This design was run with modified .lib files in place of the original ASAP7 PDK's. Gate delays, capacitances and power were changed (see the excerpt below), so these are not the results of the original ASAP7. The PDK's .lef, .gds and wire RC files are unchanged.

**src/rtl/pipe_pkg.sv**
```systemverilog
// pipe_pkg: definitions shared by the pipeline-stage buffers.
//   - Bundle widths for each stage boundary.
//   - clog2(): pointer and occupancy sizing, usable in parameter expressions.
//   - aluControl_t: the 14-bit ALUControl field carried inside the D/E bundle.
//   - occState_t: names for the buffer occupancy states (EMPTY/PARTIAL/FULL).
package pipe_pkg;

    localparam int DE_BUNDLE_W = 120;  // PC+2, control, operands, Inst, register IDs
    localparam int FD_BUNDLE_W = 33;

    typedef logic [13:0] aluControl_t;

    typedef enum logic [1:0] {
        OCC_EMPTY   = 2'd0,
        OCC_PARTIAL = 2'd1,
        OCC_FULL    = 2'd2
    } occState_t;

    // Ceiling log2; clog2(1) = 0, clog2(2) = 1, clog2(8) = 3.
    function automatic int clog2(input int value);
        int result;
        int rem;
        result = 0;
        rem    = value - 1;
        while (rem > 0) begin
            result = result + 1;
            rem    = rem >> 1;
        end
        return result;
    endfunction

endpackage

```
**src/rtl/pipe_stage_buf_if.sv**
```systemverilog
// pipe_stage_buf_if: stage-boundary bus for pipe_stage_buf.
//   Upstream side : in_valid, in_ready, in_data, flush
//   Downstream side: out_valid, out_ready, out_data
//   Status        : count (occupancy)
// Modports: slave = the buffer, master = the surrounding stages.
//
// Handshake: a transfer happens at a rising clk edge exactly when valid and
// ready are both 1 on that side. valid may rise or drop at any time without
// waiting for ready; data is only meaningful while valid is 1 and is sampled
// only on the transferring edge. in_ready may depend combinationally on
// out_ready (full buffer still accepts when the head is leaving).
interface pipe_stage_buf_if
    import pipe_pkg::*;
#(
    parameter int DATA_W = DE_BUNDLE_W,
    parameter int DEPTH  = 2
);
    logic                     in_valid;
    logic                     in_ready;
    logic [DATA_W-1:0]        in_data;
    logic                     flush;
    logic                     out_valid;
    logic                     out_ready;
    logic [DATA_W-1:0]        out_data;
    logic [clog2(DEPTH):0]    count;

    modport slave (
        input  in_valid, in_data, flush, out_ready,
        output in_ready, out_valid, out_data, count
    );

    modport master (
        output in_valid, in_data, flush, out_ready,
        input  in_ready, out_valid, out_data, count
    );
endinterface

```
**src/rtl/pipe_buf_ptr.sv**
```systemverilog
// pipe_buf_ptr: wrap-around read/write pointers plus occupancy counter.
//   clk, rst_n : clock, asynchronous active-low reset
//   push, pop  : advance wrPtr / rdPtr (caller guarantees no overflow/underflow)
//   clear      : synchronous return to empty; overrides push and pop
//   wrPtr      : next slot to write
//   rdPtr      : head slot
//   count      : occupancy, 0..DEPTH
// DEPTH is a power of two, so the pointers wrap by natural overflow.
module pipe_buf_ptr
    import pipe_pkg::*;
#(
    parameter  int DEPTH = 2,
    localparam int PTR_W = clog2(DEPTH),
    localparam int CNT_W = PTR_W + 1
) (
    input  logic             clk,
    input  logic             rst_n,
    input  logic             push,
    input  logic             pop,
    input  logic             clear,
    output logic [PTR_W-1:0] wrPtr,
    output logic [PTR_W-1:0] rdPtr,
    output logic [CNT_W-1:0] count
);

    always_ff @(posedge clk or negedge rst_n) begin
        if (!rst_n) begin
            wrPtr <= '0;
            rdPtr <= '0;
            count <= '0;
        end else if (clear) begin
            wrPtr <= '0;
            rdPtr <= '0;
            count <= '0;
        end else begin
            if (push) wrPtr <= wrPtr + PTR_W'(1);
            if (pop)  rdPtr <= rdPtr + PTR_W'(1);
            // Simultaneous push and pop leaves occupancy unchanged.
            if (push && !pop)      count <= count + CNT_W'(1);
            else if (pop && !push) count <= count - CNT_W'(1);
        end
    end

endmodule

```
**src/rtl/pipe_stage_buf.sv**
```systemverilog
// pipe_stage_buf: elastic pipeline register with a DEPTH-entry skid FIFO.
//   clk, rst_n   : stage clock, asynchronous active-low reset
//   bus (slave)  : in_valid/in_ready/in_data, flush,
//                  out_valid/out_ready/out_data, count
//   perf_clr     : (PIPE_STAGE_PERF_EN) synchronous clear of stall_cycles
//   stall_cycles : (PIPE_STAGE_PERF_EN) saturating count of cycles with
//                  out_valid & ~out_ready
// Optional feature macro: PIPE_STAGE_PERF_EN (undefined by default).
// DATA_W and DEPTH must match the parameters of the connected interface.
module pipe_stage_buf
    import pipe_pkg::*;
#(
    parameter int DATA_W      = DE_BUNDLE_W,
    parameter int DEPTH       = 2,
    parameter bit ZERO_BUBBLE = 1'b1
) (
    input  logic        clk,
    input  logic        rst_n,
`ifdef PIPE_STAGE_PERF_EN
    input  logic        perf_clr,
    output logic [15:0] stall_cycles,
`endif
    pipe_stage_buf_if.slave bus
);

    localparam int PTR_W = clog2(DEPTH);
    localparam int CNT_W = PTR_W + 1;

    logic [PTR_W-1:0]  wrPtr;
    logic [PTR_W-1:0]  rdPtr;
    logic [CNT_W-1:0]  count;
    logic              inReady;
    logic              outValid;
    logic              pushEn;
    logic              popEn;
    logic [DATA_W-1:0] outData;
    logic [DATA_W-1:0] entryMem [DEPTH];

    // A full buffer still accepts when the head leaves in the same cycle;
    // this makes in_ready combinational in out_ready on purpose.
    assign inReady  = (count < CNT_W'(DEPTH)) | bus.out_ready;
    assign outValid = (count != '0);

    // A same-cycle push is lost on flush; a same-cycle pop still counts as
    // consumed by downstream, the pointer clear simply wins over it.
    assign pushEn = bus.in_valid & inReady & ~bus.flush;
    assign popEn  = outValid & bus.out_ready;

    pipe_buf_ptr #(
        .DEPTH (DEPTH)
    ) uPtr (
        .clk   (clk),
        .rst_n (rst_n),
        .push  (pushEn),
        .pop   (popEn),
        .clear (bus.flush),
        .wrPtr (wrPtr),
        .rdPtr (rdPtr),
        .count (count)
    );

    // Payload storage carries no reset; occupancy alone says what is live.
    always_ff @(posedge clk) begin
        if (pushEn) entryMem[wrPtr] <= bus.in_data;
    end

    // An empty stage presents an all-zero (NOP) bundle when ZERO_BUBBLE is set.
    always_comb begin
        outData = entryMem[rdPtr];
        if (ZERO_BUBBLE && !outValid) outData = '0;
    end

    assign bus.in_ready  = inReady;
    assign bus.out_valid = outValid;
    assign bus.out_data  = outData;
    assign bus.count     = count;

`ifdef PIPE_STAGE_PERF_EN
    logic [15:0] stallCnt;

    always_ff @(posedge clk or negedge rst_n) begin
        if (!rst_n) begin
            stallCnt <= '0;
        end else if (perf_clr) begin
            stallCnt <= '0;
        end else if (outValid && !bus.out_ready && (stallCnt != 16'hFFFF)) begin
            stallCnt <= stallCnt + 16'd1;
        end
    end

    assign stall_cycles = stallCnt;
`endif

endmodule

```
**src/flat_wrapper.sv**
```systemverilog
// flat-port wrapper written by rule: the top's interface ports become plain ports
module pipe_stage_buf_flat import pipe_pkg::*;
#(
    parameter int DATA_W      = DE_BUNDLE_W,
    parameter int DEPTH       = 2,
    parameter bit ZERO_BUBBLE = 1'b1
)
  (clk, rst_n, bus_in_valid, bus_in_data, bus_flush, bus_out_ready, bus_in_ready, bus_out_valid, bus_out_data, bus_count);
  pipe_stage_buf_if #(.DATA_W(DATA_W), .DEPTH(DEPTH)) bus_i ();
  input  logic clk;
  input  logic rst_n;
  input wire logic [$bits(bus_i.in_valid)-1:0] bus_in_valid;
  input wire logic [$bits(bus_i.in_data)-1:0] bus_in_data;
  input wire logic [$bits(bus_i.flush)-1:0] bus_flush;
  input wire logic [$bits(bus_i.out_ready)-1:0] bus_out_ready;
  output wire logic [$bits(bus_i.in_ready)-1:0] bus_in_ready;
  output wire logic [$bits(bus_i.out_valid)-1:0] bus_out_valid;
  output wire logic [$bits(bus_i.out_data)-1:0] bus_out_data;
  output wire logic [$bits(bus_i.count)-1:0] bus_count;
  assign bus_i.in_valid = bus_in_valid;
  assign bus_i.in_data = bus_in_data;
  assign bus_i.flush = bus_flush;
  assign bus_i.out_ready = bus_out_ready;
  assign bus_in_ready = bus_i.in_ready;
  assign bus_out_valid = bus_i.out_valid;
  assign bus_out_data = bus_i.out_data;
  assign bus_count = bus_i.count;
  pipe_stage_buf #(.DATA_W(DATA_W), .DEPTH(DEPTH), .ZERO_BUBBLE(ZERO_BUBBLE)) u_core (.clk(clk), .rst_n(rst_n), .bus(bus_i));
endmodule
```
**config.mk**
```make
export PLATFORM = asap7
export DESIGN_NAME = pipe_stage_buf_flat
export DESIGN_NICKNAME = d
export VERILOG_FILES = /design/src/rtl/pipe_pkg.sv /design/src/rtl/pipe_stage_buf_if.sv /design/src/rtl/pipe_buf_ptr.sv /design/src/rtl/pipe_stage_buf.sv /design/src/flat_wrapper.sv
export SDC_FILE = /design/constraint.sdc
export NUM_CORES = 1
export LEC_CHECK = 0
export BUFFER_PORTS_ARGS = -buffer_cell BUFx2_ASAP7_75t_R
export CAP_MARGIN = 40
export CORE_ASPECT_RATIO = 1.4
export CORE_MARGIN = 3
export CORE_UTILIZATION = 51
export CORNER = WC
export DETAILED_ROUTE_END_ITERATION = 8
export PLACE_DENSITY = 0.85
export SYNTH_ARGS = -nofsm -noshare
export SYNTH_HDL_FRONTEND = slang
export SYNTH_SLANG_ARGS = --single-unit
export WC_NLDM_LIB_FILES = /design/modified/asap7sc7p5t_AO_RVT_SS_nldm_211120.lib /design/modified/asap7sc7p5t_INVBUF_RVT_SS_nldm_220122.lib /design/modified/asap7sc7p5t_OA_RVT_SS_nldm_211120.lib /design/modified/asap7sc7p5t_SIMPLE_RVT_SS_nldm_211120.lib /design/modified/asap7sc7p5t_SEQ_RVT_SS_nldm_220123.lib
```
**constraint.sdc**
```tcl
# times in ps, capacitances in fF
create_clock -name clk -period 380 [get_ports clk]
set_input_delay 76 -clock clk [delete_from_list [all_inputs] [get_ports clk]]
set_output_delay 76 -clock clk [all_outputs]
set_load 3 [all_outputs]
```
**asap7_excerpts/config.mk**
```make
# Some lines of asap7/config.mk
# A value set with ?= is a default, which the design's own settings replace.
export DONT_USE_CELLS          = *x1p*_ASAP7* *xp*_ASAP7*
export DONT_USE_CELLS          += SDF* ICG*
export PLACE_DENSITY ?= 0.60
export MIN_ROUTING_LAYER       ?= M2
export MIN_CLK_ROUTING_LAYER   ?= M4
export MAX_ROUTING_LAYER       ?= M7
```
**asap7_excerpts/tech.lef**
```lef
# Some lines of asap7/lef/asap7_tech_1x_201209.lef
LAYER M2
  TYPE ROUTING ;
  DIRECTION HORIZONTAL ;
  WIDTH 0.018 ;
  PITCH 0.045 0.036 ;
END M2
LAYER M3
  TYPE ROUTING ;
  DIRECTION VERTICAL ;
  PITCH 0.036 ;
  WIDTH 0.018 ;
END M3
LAYER M4
  TYPE ROUTING ;
  DIRECTION HORIZONTAL ;
  PITCH 0.048 ;
  WIDTH 0.024 ;
END M4
LAYER M5
  TYPE ROUTING ;
  DIRECTION VERTICAL ;
  PITCH 0.048 ;
  WIDTH 0.024 ;
END M5
LAYER M6
  TYPE ROUTING ;
  DIRECTION HORIZONTAL ;
  PITCH 0.064 ;
  WIDTH 0.032 ;
END M6
LAYER M7
  TYPE ROUTING ;
  DIRECTION VERTICAL ;
  PITCH 0.064 ;
  WIDTH 0.032 ;
  TYPE ROUTING ;
  DIRECTION VERTICAL ;
END M7
# Some lines of asap7/lef/asap7sc7p5t_28_R_1x_220121a.lef
SITE asap7sc7p5t
  CLASS CORE ;
  SIZE 0.054 BY 0.270 ;
END asap7sc7p5t
```
**asap7_excerpts/setRC.tcl**
```tcl
# Some lines of asap7/setRC.tcl
# kohm/um and fF/um, for estimates until the routed wires are extracted.
set_layer_rc -layer M2 -resistance 4.62311E-02 -capacitance 1.84542E-01
set_layer_rc -layer M3 -resistance 3.63251E-02 -capacitance 1.53955E-01
set_layer_rc -layer M4 -resistance 2.03083E-02 -capacitance 1.89434E-01
set_layer_rc -layer M5 -resistance 1.93005E-02 -capacitance 1.71593E-01
set_layer_rc -layer M6 -resistance 1.18619E-02 -capacitance 1.76146E-01
set_layer_rc -layer M7 -resistance 1.25311E-02 -capacitance 1.47030E-01
set_wire_rc -signal -resistance 3.23151E-02 -capacitance 1.73323E-01
set_wire_rc -clock -resistance 5.13971E-02 -capacitance 1.44549E-01
```
**asap7_excerpts/modified/cells.lib**
```liberty
/* modified .lib: these are not the original PDK's values */
/* Excerpt of the modified library that the flow read. It holds, for a selection of cell families,
   the type with the most instances after synthesis. It also covers part of the worst setup path
   after layout. Delay tables are given for some arcs of that path, cut to the rows and columns near
   its slews and loads. Where several tables fit an arc's edges, the slowest sets its delay; tables
   that set no delay on this path are left out. The other tables are samples, cut to their first
   index points. Units and nominal conditions, the same in each file, are given once. Other cells,
   attributes and tables are omitted. */
/* /design/modified/asap7sc7p5t_AO_RVT_SS_nldm_211120.lib (modified) */
library (asap7sc7p5t_AO_RVT_SS_nldm_211120) {
  delay_model : table_lookup;
  capacitive_load_unit (1,ff);
  leakage_power_unit : "1pW";
  time_unit : "1ps";
  voltage_unit : "1V";
  input_threshold_pct_fall : 50;
  input_threshold_pct_rise : 50;
  nom_voltage : 0.63;
  output_threshold_pct_fall : 50;
  output_threshold_pct_rise : 50;
  slew_lower_threshold_pct_fall : 10;
  slew_lower_threshold_pct_rise : 10;
  slew_upper_threshold_pct_fall : 90;
  slew_upper_threshold_pct_rise : 90;
  lu_table_template (delay_template_7x7_x1) {
    variable_1 : input_net_transition;
    variable_2 : total_output_net_capacitance;
  }
  cell (AO21x1_ASAP7_75t_R) {
    area : 0.08748;
    leakage_power () {
      value : 2042.33;
    }
    pin (Y) {
      direction : output;
      function : "(A1 * A2) + (B)";
      timing () {
        related_pin : "A1";
        timing_sense : positive_unate;
        timing_type : combinational;
        cell_rise (delay_template_7x7_x1) {
          index_1 ("5, 10");
          index_2 ("0.72, 1.44, 2.88");
          values ( \
            "29.9271, 36.2954, 48.0282", \
            "31.4586, 37.8306, 49.5618" \
          );
        }
      }
    }
    pin (A1) {
      direction : input;
      capacitance : 0.653423;
      rise_capacitance : 0.653423;
      fall_capacitance : 0.643966;
    }
    pin (A2) {
      direction : input;
      capacitance : 0.67088;
      rise_capacitance : 0.670578;
      fall_capacitance : 0.67088;
    }
    pin (B) {
      direction : input;
      capacitance : 0.672009;
      rise_capacitance : 0.667183;
      fall_capacitance : 0.672009;
    }
  }
}
/* /design/modified/asap7sc7p5t_INVBUF_RVT_SS_nldm_220122.lib (modified) */
library (asap7sc7p5t_INVBUF_RVT_SS_nldm_211120) {
  lu_table_template (delay_template_7x7_x1) {
    variable_1 : input_net_transition;
    variable_2 : total_output_net_capacitance;
  }
  cell (BUFx2_ASAP7_75t_R) {
    area : 0.0729;
    leakage_power () {
      value : 2677.98;
    }
    pin (Y) {
      direction : output;
      function : "A";
      timing () {
        related_pin : "A";
        timing_sense : positive_unate;
        timing_type : combinational;
        cell_rise (delay_template_7x7_x1) {
          index_1 ("10, 20, 40");
          index_2 ("2.88, 5.76");
          values ( \
            "29.7281, 38.7156", \
            "33.0602, 42.1495", \
            "39.4761, 48.5739" \
          );
        }
      }
    }
    pin (A) {
      direction : input;
      capacitance : 0.511565;
      rise_capacitance : 0.511565;
      fall_capacitance : 0.511439;
    }
  }
  cell (BUFx6f_ASAP7_75t_R) {
    area : 0.1458;
    pin (Y) {
      direction : output;
      function : "A";
      timing () {
        related_pin : "A";
        timing_sense : positive_unate;
        timing_type : combinational;
        cell_rise (delay_template_7x7_x1) {
          index_1 ("40, 80");
          index_2 ("11.52, 23.04, 46.08");
          values ( \
            "40.5809, 52.5134, 75.982", \
            "49.5809, 61.56, 85.0773" \
          );
        }
      }
    }
    pin (A) {
      direction : input;
      capacitance : 1.13043;
      rise_capacitance : 1.13043;
      fall_capacitance : 1.1292;
    }
  }
  cell (INVx1_ASAP7_75t_R) {
    area : 0.04374;
    leakage_power () {
      value : 770.802;
    }
    pin (Y) {
      direction : output;
      function : "!A";
      timing () {
        related_pin : "A";
        timing_sense : negative_unate;
        timing_type : combinational;
        cell_rise (delay_template_7x7_x1) {
          index_1 ("5, 10");
          index_2 ("0.72, 1.44, 2.88");
          values ( \
            "8.64435, 12.7223, 20.7745", \
            "10.1838, 14.2898, 22.3513" \
          );
        }
      }
    }
    pin (A) {
      direction : input;
      capacitance : 0.665581;
      rise_capacitance : 0.665581;
      fall_capacitance : 0.664829;
    }
  }
}
/* /design/modified/asap7sc7p5t_OA_RVT_SS_nldm_211120.lib (modified) */
library (asap7sc7p5t_OA_RVT_SS_nldm_211120) {
  lu_table_template (delay_template_7x7_x1) {
    variable_1 : input_net_transition;
    variable_2 : total_output_net_capacitance;
  }
  power_lut_template (power_template_7x7_x1) {
    variable_1 : input_transition_time;
    variable_2 : total_output_net_capacitance;
  }
  cell (OA211x2_ASAP7_75t_R) {
    area : 0.11664;
    pin (Y) {
      direction : output;
      function : "(A1 * B * C) + (A2 * B * C)";
      timing () {
        related_pin : "B";
        timing_sense : positive_unate;
        timing_type : combinational;
        when : "(A1 * !A2 * C)";
        cell_rise (delay_template_7x7_x1) {
          index_1 ("20, 40");
          index_2 ("1.44, 2.88");
          values ( \
            "48.4787, 55.8415", \
            "54.3359, 61.6761" \
          );
        }
      }
    }
    pin (A1) {
      direction : input;
      capacitance : 0.601849;
      rise_capacitance : 0.598572;
      fall_capacitance : 0.601849;
    }
    pin (A2) {
      direction : input;
      capacitance : 0.640266;
      rise_capacitance : 0.640266;
      fall_capacitance : 0.639667;
    }
    pin (B) {
      direction : input;
      capacitance : 0.485373;
      rise_capacitance : 0.485373;
      fall_capacitance : 0.478714;
    }
    pin (C) {
      direction : input;
      capacitance : 0.498957;
      rise_capacitance : 0.498957;
      fall_capacitance : 0.489798;
    }
  }
  cell (OA21x2_ASAP7_75t_R) {
    area : 0.10206;
    leakage_power () {
      value : 3044.73;
    }
    pin (Y) {
      direction : output;
      function : "(A1 * B) + (A2 * B)";
      internal_power () {
        related_pin : "B";
        when : "(!A1 * A2)";
        rise_power (power_template_7x7_x1) {
          index_1 ("5, 10, 20");
          index_2 ("1.44, 2.88");
          values ( \
            "0.234012, 0.244292", \
            "0.230738, 0.240655", \
            "0.225208, 0.234189" \
          );
        }
      }
    }
    pin (A1) {
      direction : input;
      capacitance : 0.682297;
      rise_capacitance : 0.67608;
      fall_capacitance : 0.682297;
    }
    pin (A2) {
      direction : input;
      capacitance : 0.722089;
      rise_capacitance : 0.722089;
      fall_capacitance : 0.721053;
    }
    pin (B) {
      direction : input;
      capacitance : 0.707039;
      rise_capacitance : 0.707039;
      fall_capacitance : 0.698978;
    }
  }
}
/* /design/modified/asap7sc7p5t_SIMPLE_RVT_SS_nldm_211120.lib (modified) */
library (asap7sc7p5t_SIMPLE_RVT_SS_nldm_211120) {
  lu_table_template (delay_template_7x7_x1) {
    variable_1 : input_net_transition;
    variable_2 : total_output_net_capacitance;
  }
  power_lut_template (power_template_7x7_x1) {
    variable_1 : input_transition_time;
    variable_2 : total_output_net_capacitance;
  }
  cell (AND3x1_ASAP7_75t_R) {
    area : 0.08748;
    leakage_power () {
      value : 2035.53;
    }
    pin (Y) {
      direction : output;
      function : "(A * B * C)";
      timing () {
        related_pin : "A";
        timing_sense : positive_unate;
        timing_type : combinational;
        cell_rise (delay_template_7x7_x1) {
          index_1 ("5, 10, 20");
          index_2 ("0.72, 1.44");
          values ( \
            "21.3596, 25.2452", \
            "22.1658, 26.0286", \
            "24.014, 27.888" \
          );
        }
      }
    }
    pin (A) {
      direction : input;
      capacitance : 0.735215;
      rise_capacitance : 0.733042;
      fall_capacitance : 0.735215;
    }
    pin (B) {
      direction : input;
      capacitance : 0.684918;
      rise_capacitance : 0.684918;
      fall_capacitance : 0.672659;
    }
    pin (C) {
      direction : input;
      capacitance : 0.68386;
      rise_capacitance : 0.68386;
      fall_capacitance : 0.669231;
    }
  }
  cell (NAND2x1_ASAP7_75t_R) {
    area : 0.08748;
    leakage_power () {
      value : 724.129;
    }
    pin (Y) {
      direction : output;
      function : "(!A) + (!B)";
      internal_power () {
        related_pin : "B";
        rise_power (power_template_7x7_x1) {
          index_1 ("5, 10");
          index_2 ("0.72, 1.44");
          values ( \
            "0.275605, 0.284225", \
            "0.264286, 0.275079" \
          );
        }
      }
    }
    pin (A) {
      direction : input;
      capacitance : 0.878654;
      rise_capacitance : 0.878654;
      fall_capacitance : 0.847799;
    }
    pin (B) {
      direction : input;
      capacitance : 0.878222;
      rise_capacitance : 0.878134;
      fall_capacitance : 0.878222;
    }
  }
  cell (NAND2x2_ASAP7_75t_R) {
    area : 0.1458;
    pin (Y) {
      direction : output;
      function : "(!A) + (!B)";
      timing () {
        related_pin : "A";
        timing_sense : negative_unate;
        timing_type : combinational;
        cell_rise (delay_template_7x7_x1) {
          index_1 ("40, 80, 160");
          index_2 ("2.88, 5.76, 11.52");
          values ( \
            "39.5639, 51.2843, 73.9919", \
            "53.3802, 68.4788, 92.0913", \
            "72.6299, 93.1536, 125.371" \
          );
        }
      }
    }
    pin (A) {
      direction : input;
      capacitance : 1.70166;
      rise_capacitance : 1.70166;
      fall_capacitance : 1.64381;
    }
    pin (B) {
      direction : input;
      capacitance : 1.8154;
      rise_capacitance : 1.8154;
      fall_capacitance : 1.81321;
    }
  }
  cell (NOR2x1_ASAP7_75t_R) {
    area : 0.08748;
    leakage_power () {
      value : 1095.55;
    }
    pin (Y) {
      direction : output;
      function : "(!A * !B)";
      timing () {
        related_pin : "A";
        timing_sense : negative_unate;
        timing_type : combinational;
        cell_rise (delay_template_7x7_x1) {
          index_1 ("5, 10");
          index_2 ("0.72, 1.44, 2.88");
          values ( \
            "11.5741, 15.4337, 23.0686", \
            "12.9287, 16.817, 24.4833" \
          );
        }
      }
    }
    pin (A) {
      direction : input;
      capacitance : 0.959009;
      rise_capacitance : 0.931354;
      fall_capacitance : 0.959009;
    }
    pin (B) {
      direction : input;
      capacitance : 0.974767;
      rise_capacitance : 0.974767;
      fall_capacitance : 0.97301;
    }
  }
  cell (OR4x1_ASAP7_75t_R) {
    area : 0.10206;
    leakage_power () {
      value : 1260.2;
    }
    pin (Y) {
      direction : output;
      function : "(A) + (B) + (C) + (D)";
      timing () {
        related_pin : "A";
        timing_sense : positive_unate;
        timing_type : combinational;
        cell_rise (delay_template_7x7_x1) {
          index_1 ("5, 10");
          index_2 ("0.72, 1.44, 2.88");
          values ( \
            "16.2399, 20.3508, 28.2265", \
            "17.8186, 21.9303, 29.8489" \
          );
        }
      }
    }
    pin (A) {
      direction : input;
      capacitance : 0.709105;
      rise_capacitance : 0.709105;
      fall_capacitance : 0.705498;
    }
    pin (B) {
      direction : input;
      capacitance : 0.652646;
      rise_capacitance : 0.644456;
      fall_capacitance : 0.652646;
    }
    pin (C) {
      direction : input;
      capacitance : 0.647492;
      rise_capacitance : 0.637372;
      fall_capacitance : 0.647492;
    }
    pin (D) {
      direction : input;
      capacitance : 0.671931;
      rise_capacitance : 0.659572;
      fall_capacitance : 0.671931;
    }
  }
  cell (TIEHIx1_ASAP7_75t_R) {
    area : 0.04374;
    leakage_power () {
      value : 0.925386;
    }
    pin (H) {
      direction : output;
      function : "1";
    }
  }
  cell (XNOR2x2_ASAP7_75t_R) {
    area : 0.16038;
    leakage_power () {
      value : 2230.37;
    }
    pin (Y) {
      direction : output;
      function : "(A * B) + (!A * !B)";
      timing () {
        related_pin : "A";
        timing_sense : positive_unate;
        timing_type : combinational;
        when : "B";
        cell_rise (delay_template_7x7_x1) {
          index_1 ("5, 10");
          index_2 ("1.44, 2.88");
          values ( \
            "34.4817, 40.8453", \
            "35.9127, 42.2786" \
          );
        }
      }
    }
    pin (A) {
      direction : input;
      capacitance : 1.17285;
      rise_capacitance : 1.17179;
      fall_capacitance : 1.17285;
    }
    pin (B) {
      direction : input;
      capacitance : 1.11643;
      rise_capacitance : 1.11643;
      fall_capacitance : 1.00574;
    }
  }
}
/* /design/modified/asap7sc7p5t_SEQ_RVT_SS_nldm_220123.lib (modified) */
library (asap7sc7p5t_SEQ_RVT_SS_nldm_220123) {
  lu_table_template (delay_template_7x7) {
    variable_1 : input_net_transition;
    variable_2 : total_output_net_capacitance;
  }
  power_lut_template (passive_power_template_7x1) {
    variable_1 : input_transition_time;
  }
  cell (DFFASRHQNx1_ASAP7_75t_R) {
    area : 0.37908;
    pin (QN) {
      direction : output;
      function : "IQN";
      timing () {
        related_pin : "CLK";
        timing_sense : non_unate;
        timing_type : rising_edge;
        cell_fall (delay_template_7x7) {
          index_1 ("20, 40, 80");
          index_2 ("2.88, 5.76");
          values ( \
            "102.867, 122.179", \
            "109.366, 128.665", \
            "119.756, 139.075" \
          );
        }
      }
    }
    pin (CLK) {
      direction : input;
      capacitance : 0.390584;
      rise_capacitance : 0.390584;
      fall_capacitance : 0.390056;
    }
    pin (D) {
      direction : input;
      capacitance : 0.47503;
      rise_capacitance : 0.47503;
      fall_capacitance : 0.469524;
    }
    pin (RESETN) {
      direction : input;
      capacitance : 0.633622;
      rise_capacitance : 0.633622;
      fall_capacitance : 0.630959;
    }
    pin (SETN) {
      direction : input;
      capacitance : 0.923769;
      rise_capacitance : 0.923769;
      fall_capacitance : 0.92331;
    }
    ff (IQN,IQNN) {
      clear : "!SETN";
      clocked_on : "CLK";
      next_state : "!D";
      preset : "!RESETN";
    }
  }
  cell (DFFHQNx1_ASAP7_75t_R) {
    area : 0.2916;
    leakage_power () {
      value : 3211.2;
    }
    pin (QN) {
      direction : output;
      function : "IQN";
    }
    pin (CLK) {
      direction : input;
      capacitance : 0.401974;
      rise_capacitance : 0.40191;
      fall_capacitance : 0.401974;
      internal_power () {
        when : "(!D * !QN)";
        fall_power (passive_power_template_7x1) {
          index_1 ("5, 10, 20");
          values ( \
            "0.731109, 0.727702, 0.721065" \
          );
        }
      }
    }
    pin (D) {
      direction : input;
      capacitance : 0.472253;
      rise_capacitance : 0.472253;
      fall_capacitance : 0.466791;
    }
    ff (IQN,IQNN) {
      clocked_on : "CLK";
      next_state : "!D";
    }
  }
}
```
# results with the modified .lib
**After elaboration in Yosys (flattened, before gate mapping)**

Memory sizes are Yosys's and may differ from the RTL's.
Cells that the tools add are included.

- Add/sub/neg operators: 4
- Bitwise gates (word level): 5
- Magnitude comparators: 1
- Mux-type cells: 10
- Reduce and logical (&&, ||, !) cells: 8

Operators with widths:

| cell | count |
|---|---|
| $mux W120 | 1 |
| $mux W1 | 6 |
| $mux W2 | 3 |
| $reduce_bool A2 Y1 | 3 |
| $and A1 B1 Y1 | 3 |
| $reduce_bool A3 Y1 | 1 |
| $add A1 B1 Y1 const B | 2 |
| $add A2 B1 Y2 const B | 1 |
| $logic_and A1 B1 Y1 | 2 |
| $logic_not A1 Y1 | 2 |
| $lt A2 B2 Y1 const B | 1 |
| $sub A2 B1 Y2 const B | 1 |
| $not A1 Y1 | 1 |
| $or A1 B1 Y1 | 1 |

- Input bits: 125
- Memories kept: 1
- Flip-flop bits (word level): 4
- Output and inout bits: 124
- Bits in writable memories: 240

Memory list:

| name | depth | width | read ports | clocked after memory_dff | write ports | line | text |
|---|---|---|---|---|---|---|---|
| u_core.entryMem | 2 | 120 | 1 | 0 | 1 | pipe_stage_buf.sv:37 | `logic [DATA_W-1:0] entryMem [DEPTH];` |

**Logic depth before layout (Yosys ltp)**

- Depth in word-level cells: 9
- Gate-level depth with buffers: 8

**Hierarchy**

Synthesis repeated with hierarchy kept, for this count alone.

- Cells, all modules: 1234
- Area total of the unflattened synthesis: 173.240 sq um

By module, submodules not included:

| module | area each (sq um) | cells an instance | instances | sequential area each (sq um) |
|---|---|---|---|---|
| pipe_stage_buf | 169.842 | 1209 | 1 | 69.984 |
| pipe_buf_ptr | 3.397 | 25 | 1 | 1.516 |

**Worst setup path before layout**

Ideal clock, no wire load.

- Path kind: register to output
- Start point: reg u_core.uPtr.count[0]
- End point: out bus_out_data[85]
- Path slack: -35.8 ps
- Arrival time: 339.8 ps
- Data required time: 304.0 ps
- Cell stages (with the launch flop): 5
- Cells stage by stage: DFFASRHQNx1 > NAND2x1 > BUFx2 > BUFx2 > OA211x2

- Word-level cells in the longest chain between the ends: 2

Ends and longest elaborated chain:

| element | line | text |
|---|---|---|
| from (decl) | pipe_buf_ptr.sv:23 | `output logic [CNT_W-1:0] count` |
| from (signal assigned) | pipe_buf_ptr.sv:39 | `if (push && !pop) count <= count + CNT_W'(1);` |
| from (signal assigned) | pipe_buf_ptr.sv:40 | `else if (pop && !push) count <= count - CNT_W'(1);` |
| $reduce_bool A2 Y1 | pipe_stage_buf.sv:42 | `assign outValid = (count != '0);` |
| named net bus_out_valid | flat_wrapper.sv:17 | `output wire logic [$bits(bus_i.out_valid)-1:0] bus_out_valid;` |
| $mux W120 | pipe_stage_buf.sv:70 | `if (ZERO_BUBBLE && !outValid) outData = '0;` |
| to (decl) | flat_wrapper.sv:18 | `output wire logic [$bits(bus_i.out_data)-1:0] bus_out_data;` |

The timed path passes the listed nets, and every way through them passes these cells.

**Final worst setup path**

- Start point: reg u_core.uPtr.count[0]
- End point: out bus_out_data[16]

- Word-level cells in the longest chain between the ends: 2

Ends and longest elaborated chain:

| element | line |
|---|---|
| $reduce_bool A2 Y1 | pipe_stage_buf.sv:42 |
| $mux W120 | pipe_stage_buf.sv:70 |

No other way between the ends.

**Use of the excerpt's cells after synthesis**

Cells by type:

| library cell | count | area of all instances (sq um) |
|---|---|---|
| NAND2x1 | 242 | 21.170 |
| DFFHQNx1 | 240 | 69.984 |
| OA21x2 | 125 | 12.758 |
| INVx1 | 125 | 5.468 |
| NOR2x1 | 123 | 10.760 |
| OA211x2 | 121 | 14.113 |
| AO21x1 | 121 | 10.585 |
| BUFx2 | 46 | 3.353 |
| BUFx6f | 26 | 3.791 |
| DFFASRHQNx1 | 4 | 1.516 |
| AND3x1 | 3 | 0.262 |
| XNOR2x2 | 1 | 0.160 |
| OR4x1 | 1 | 0.102 |
| TIEHIx1 | 1 | 0.044 |
| other types (7) | 27 | 2.741 |
| all cells | 1206 | 156.808 |

**Cell delays on the worst setup path of the routed design**

Extracted parasitics: loads include the wires, and delays are computed at the effective capacitance, not at the whole load.

- Path kind: register to output
- Launch clock arrival: 139.8 ps

Arc by arc:

| library cell | timing arc | transitions | input wire delay (ps) | input slew (ps) | fanout | output load (fF) | arc delay (ps) |
|---|---|---|---|---|---|---|---|
| DFFASRHQNx1 | CLK->QN | rise->fall | 0.0 | 25.2 | 2 | 3.05 | 105.5 |
| NAND2x2 | A->Y | fall->rise | 0.6 | 58.7 | 4 | 4.25 | 52.2 |
| BUFx6f | A->Y | rise->rise | 0.5 | 61.2 | 6 | 15.85 | 48.0 |
| BUFx12f | A->Y | rise->rise | 4.7 | 46.8 | 12 | 11.41 | 35.3 |
| OA211x2 | B->Y | rise->rise | 1.9 | 22.1 | 1 | 0.85 | 46.1 |
| BUFx2 | A->Y | rise->rise | 0.1 | 20.7 | 1 | 4.04 | 36.5 |

- Arrival time: 472.1 ps
- Data required time: 304.0 ps
- Path slack: -168.1 ps

# results with the modified .lib
==> out/results.ini <==
[grt]
grt_max_degree = 49
use_m4_pct = 4.363
grt_busiest_layer = M3
use_m2_pct = 17.66
grt_overflow = 0
grt_pass1_wl_mm = 6.577
grt_usage_pct = 9.192
grt_util_m3_pct = 19.56
first_global_vias = 12020

[critical_path]
crit_arrival_ps = 472
path_cells = NAND2x2, BUFx6f, BUFx12f, OA211x2, BUFx2
path_depth = 5
end_kind = output port
crit_family = buffers and inverters
cp_max_fo = 12
start_kind = flip-flop
cp_num_buf_inv = 3
cp_slowest_cell = DFFASRHQNx1
ff2ff_path_depth = 8
required_ps = 304
slowest_delay_ps = 105
path_class = reg -> out

[sta]
worstMarginPinSlew_ps = 65.01
relSlewSlack_pct = 79.69
period_share_pct = 144.2
min_period_ps = 548.1
slew_violations = 0
fin_skew_ps = 14.02
setup_ws_ps = -168.1
setup_viol = 362
tns_ps = -24073
rsz0062_at_grt = true
max_freq_ghz = 1.824
final_hold_viol_count = 0

[drt]
wl_m3_mm = 2.950
vias = 14130
drt-total-wl_mm = 5.621
viasPerCell = 7.096
ant_nets = 0
wire_per_inst_um = 2.823
post-route-drc-count = 0
dr.pass1.iters = 4
drt-initial-drc-count = 291
wl_m4_um = 746
wl_m2_mm = 1.633

[power]
p_leak_uw = 4.390
p_per_area_nw_per_um2 = 13400
peakVddDrop_uv = 5730

[place]
place_hpwl_mm = 2.777
numPlacedInstances = 1595
gp_congestion = 0.5576
io_buffers = 248

[floorplanning]
core-area_sq_um = 298.5
start_util_pct = 52.53
fp.dieArea_sq_um = 556.8
die_h_um = 26.75
die_w_um = 20.82
fp-row-count = 75
io-pin-count = 249

[clocking]
clk_path_buf_depth = 3
cts_tree = done
clkSlewWorstSetupHoldPaths_ps = 25
cts_root_buf = BUFx4
numCtsBuffers = 27
clk_latency_ps = 140
cts_max_level = 1
clkSinkCount = 244

[status]
outcome = finished with violations
violations = negative setup slack

[layout]
layout_common_cells = 429 x BUFx2, 240 x DFFHQNx1, 125 x NAND2x1, 125 x OA21x2, 123 x BUFx6f
drive_gt1_share_pct = 59.97
layout.nets = 1946
antenna_cells = 0
syn_to_final_growth_pct = 52.71
stdcell_count = 1991
fillerInstances = 855
final_common_cell = BUFx2

[logic_synthesis]
synth_cells = 1206
ys_seq_elements = 244
post_synth.cell_area_avg_sq_um = 0.1300
synth_area_sq_um = 156.8
seq_area_frac_synth_pct = 45.60
yosysWarnings = 1
synthDistinctLibCells = 21

[flow_run]
drv_cap = 0

[worst_hold_path]
holdPathStages = 3
min_path_type = in -> reg

## sequential cells by signal (all words and copies together), names as in the netlist
| name | cells |
|---|---|
| u_core.uPtr.rdPtr | 1 |
| u_core.uPtr.wrPtr | 1 |
| u_core.entryMem | 240 |
| u_core.uPtr.count | 2 |
## worst paths after layout
kind                                        start                     end  slack, ps
min                                bus_in_data[2]   u_core.entryMem[0][2]          8
max in group asynchronous                   rst_n       u_core.uPtr.rdPtr        342
max                          u_core.uPtr.count[0]        bus_out_data[16]       -168
max reg2reg                  u_core.uPtr.count[1]  u_core.entryMem[1][44]        -48
min in group asynchronous                   rst_n    u_core.uPtr.count[1]         15
min reg2reg                u_core.entryMem[1][72]  u_core.entryMem[1][72]        103
## metal layers
layer,part of all wire [%],vias to the layer above
M4,13,212
M6,0,0
M1,-,5135
M2,29,7586
M5,5.1,0
M3,52,1196
M7,0,-
## metrics by stage
step	hold WS, ps	total power [uW]	setup slack, ps	util (%)	instance area, sq um
4_1_cts	0.1516	3008	-161.3	72.45	216.3
3_5_place_dp	73.56	2340	-27.80	59.98	179.1
3_3_place_gp	73.69	2328	-21.81	59.98	179.1
6_report	8.439	3208	-168.1	80.21	239.5
5_1_grt	0.4120	3259	-186.0	80.21	239.5
2_1_floorplan	49.45	2205	-4.333	-	157.1
## tightest hold or removal path, cell delays in order
cell and delay [ps]:
BUFx2 22, BUFx2 28, AO21x1 38
## cells by family after synthesis
kind of cell,after synthesis,share of synthesized area (%)
and+or+nand+nor,371,20.71
AOI/OAI and AO/OA,368,23.96
DFF,244,45.60
buffers and inverters,221,9.605
xor gates and xnor gates,1,0.1023
other,1,0.02789
## synthesized netlist by cell type
cell type      n  area share, %
NAND2x1      242             14
DFFHQNx1     240             45
INVx1        125            3.5
OA21x2       125            8.1
NOR2x1       123            6.9
AO21x1       121            6.8
OA211x2      121            9.0
BUFx2         46            2.1
BUFx6f        26            2.4
BUFx3         19            1.1
DFFASRHQNx1    4           0.97
AND3x1         3           0.17
BUFx4f         3           0.22
AND2x2         1          0.056
AOI21x1        1          0.074
BUFx12f        1           0.17
BUFx8          1           0.11
OR3x1          1          0.056
OR4x1          1          0.065
TIEHIx1        1          0.028
XNOR2x2        1           0.10
## power breakdown
group	switching [uW]	leakage [uW]	internal (uW)	total, uW
registers	162	0.779	1400	1570
logic	345	3.44	738	1090
clock network	211	0.173	344	556
## final cells by class
| cell class | instances | area (sq um) | share of cell area, % |
|---|---|---|---|
| tie cells | 4 | 0.1750 | 0.07306 |
| inverters | 125 | 5.526 | 2.308 |
| well taps | 150 | 4.374 | 1.827 |
| repair buffers | 679 | 73.50 | 30.69 |
| flip-flops and latches | 244 | 71.50 | 29.86 |
| multi-input cells | 740 | 77.51 | 32.37 |
| clock buffers | 38 | 6.124 | 2.557 |
| clock inverters | 11 | 0.7582 | 0.3166 |
## repair_timing
| item | 4_1_cts | 5_1_grt |
|---|---|---|
| pin swaps | 7 | 11 |
| setup buffers | 48 | 28 |
| endpoints found under the setup margin | 351 | 364 |
| gates cloned | 24 | 15 |
| endpoints found under the hold margin | 247 | 181 |
| hold buffers | 137 | 102 |
| resized for setup | 288 | 289 |
Power figures use the tool's default switching activity.
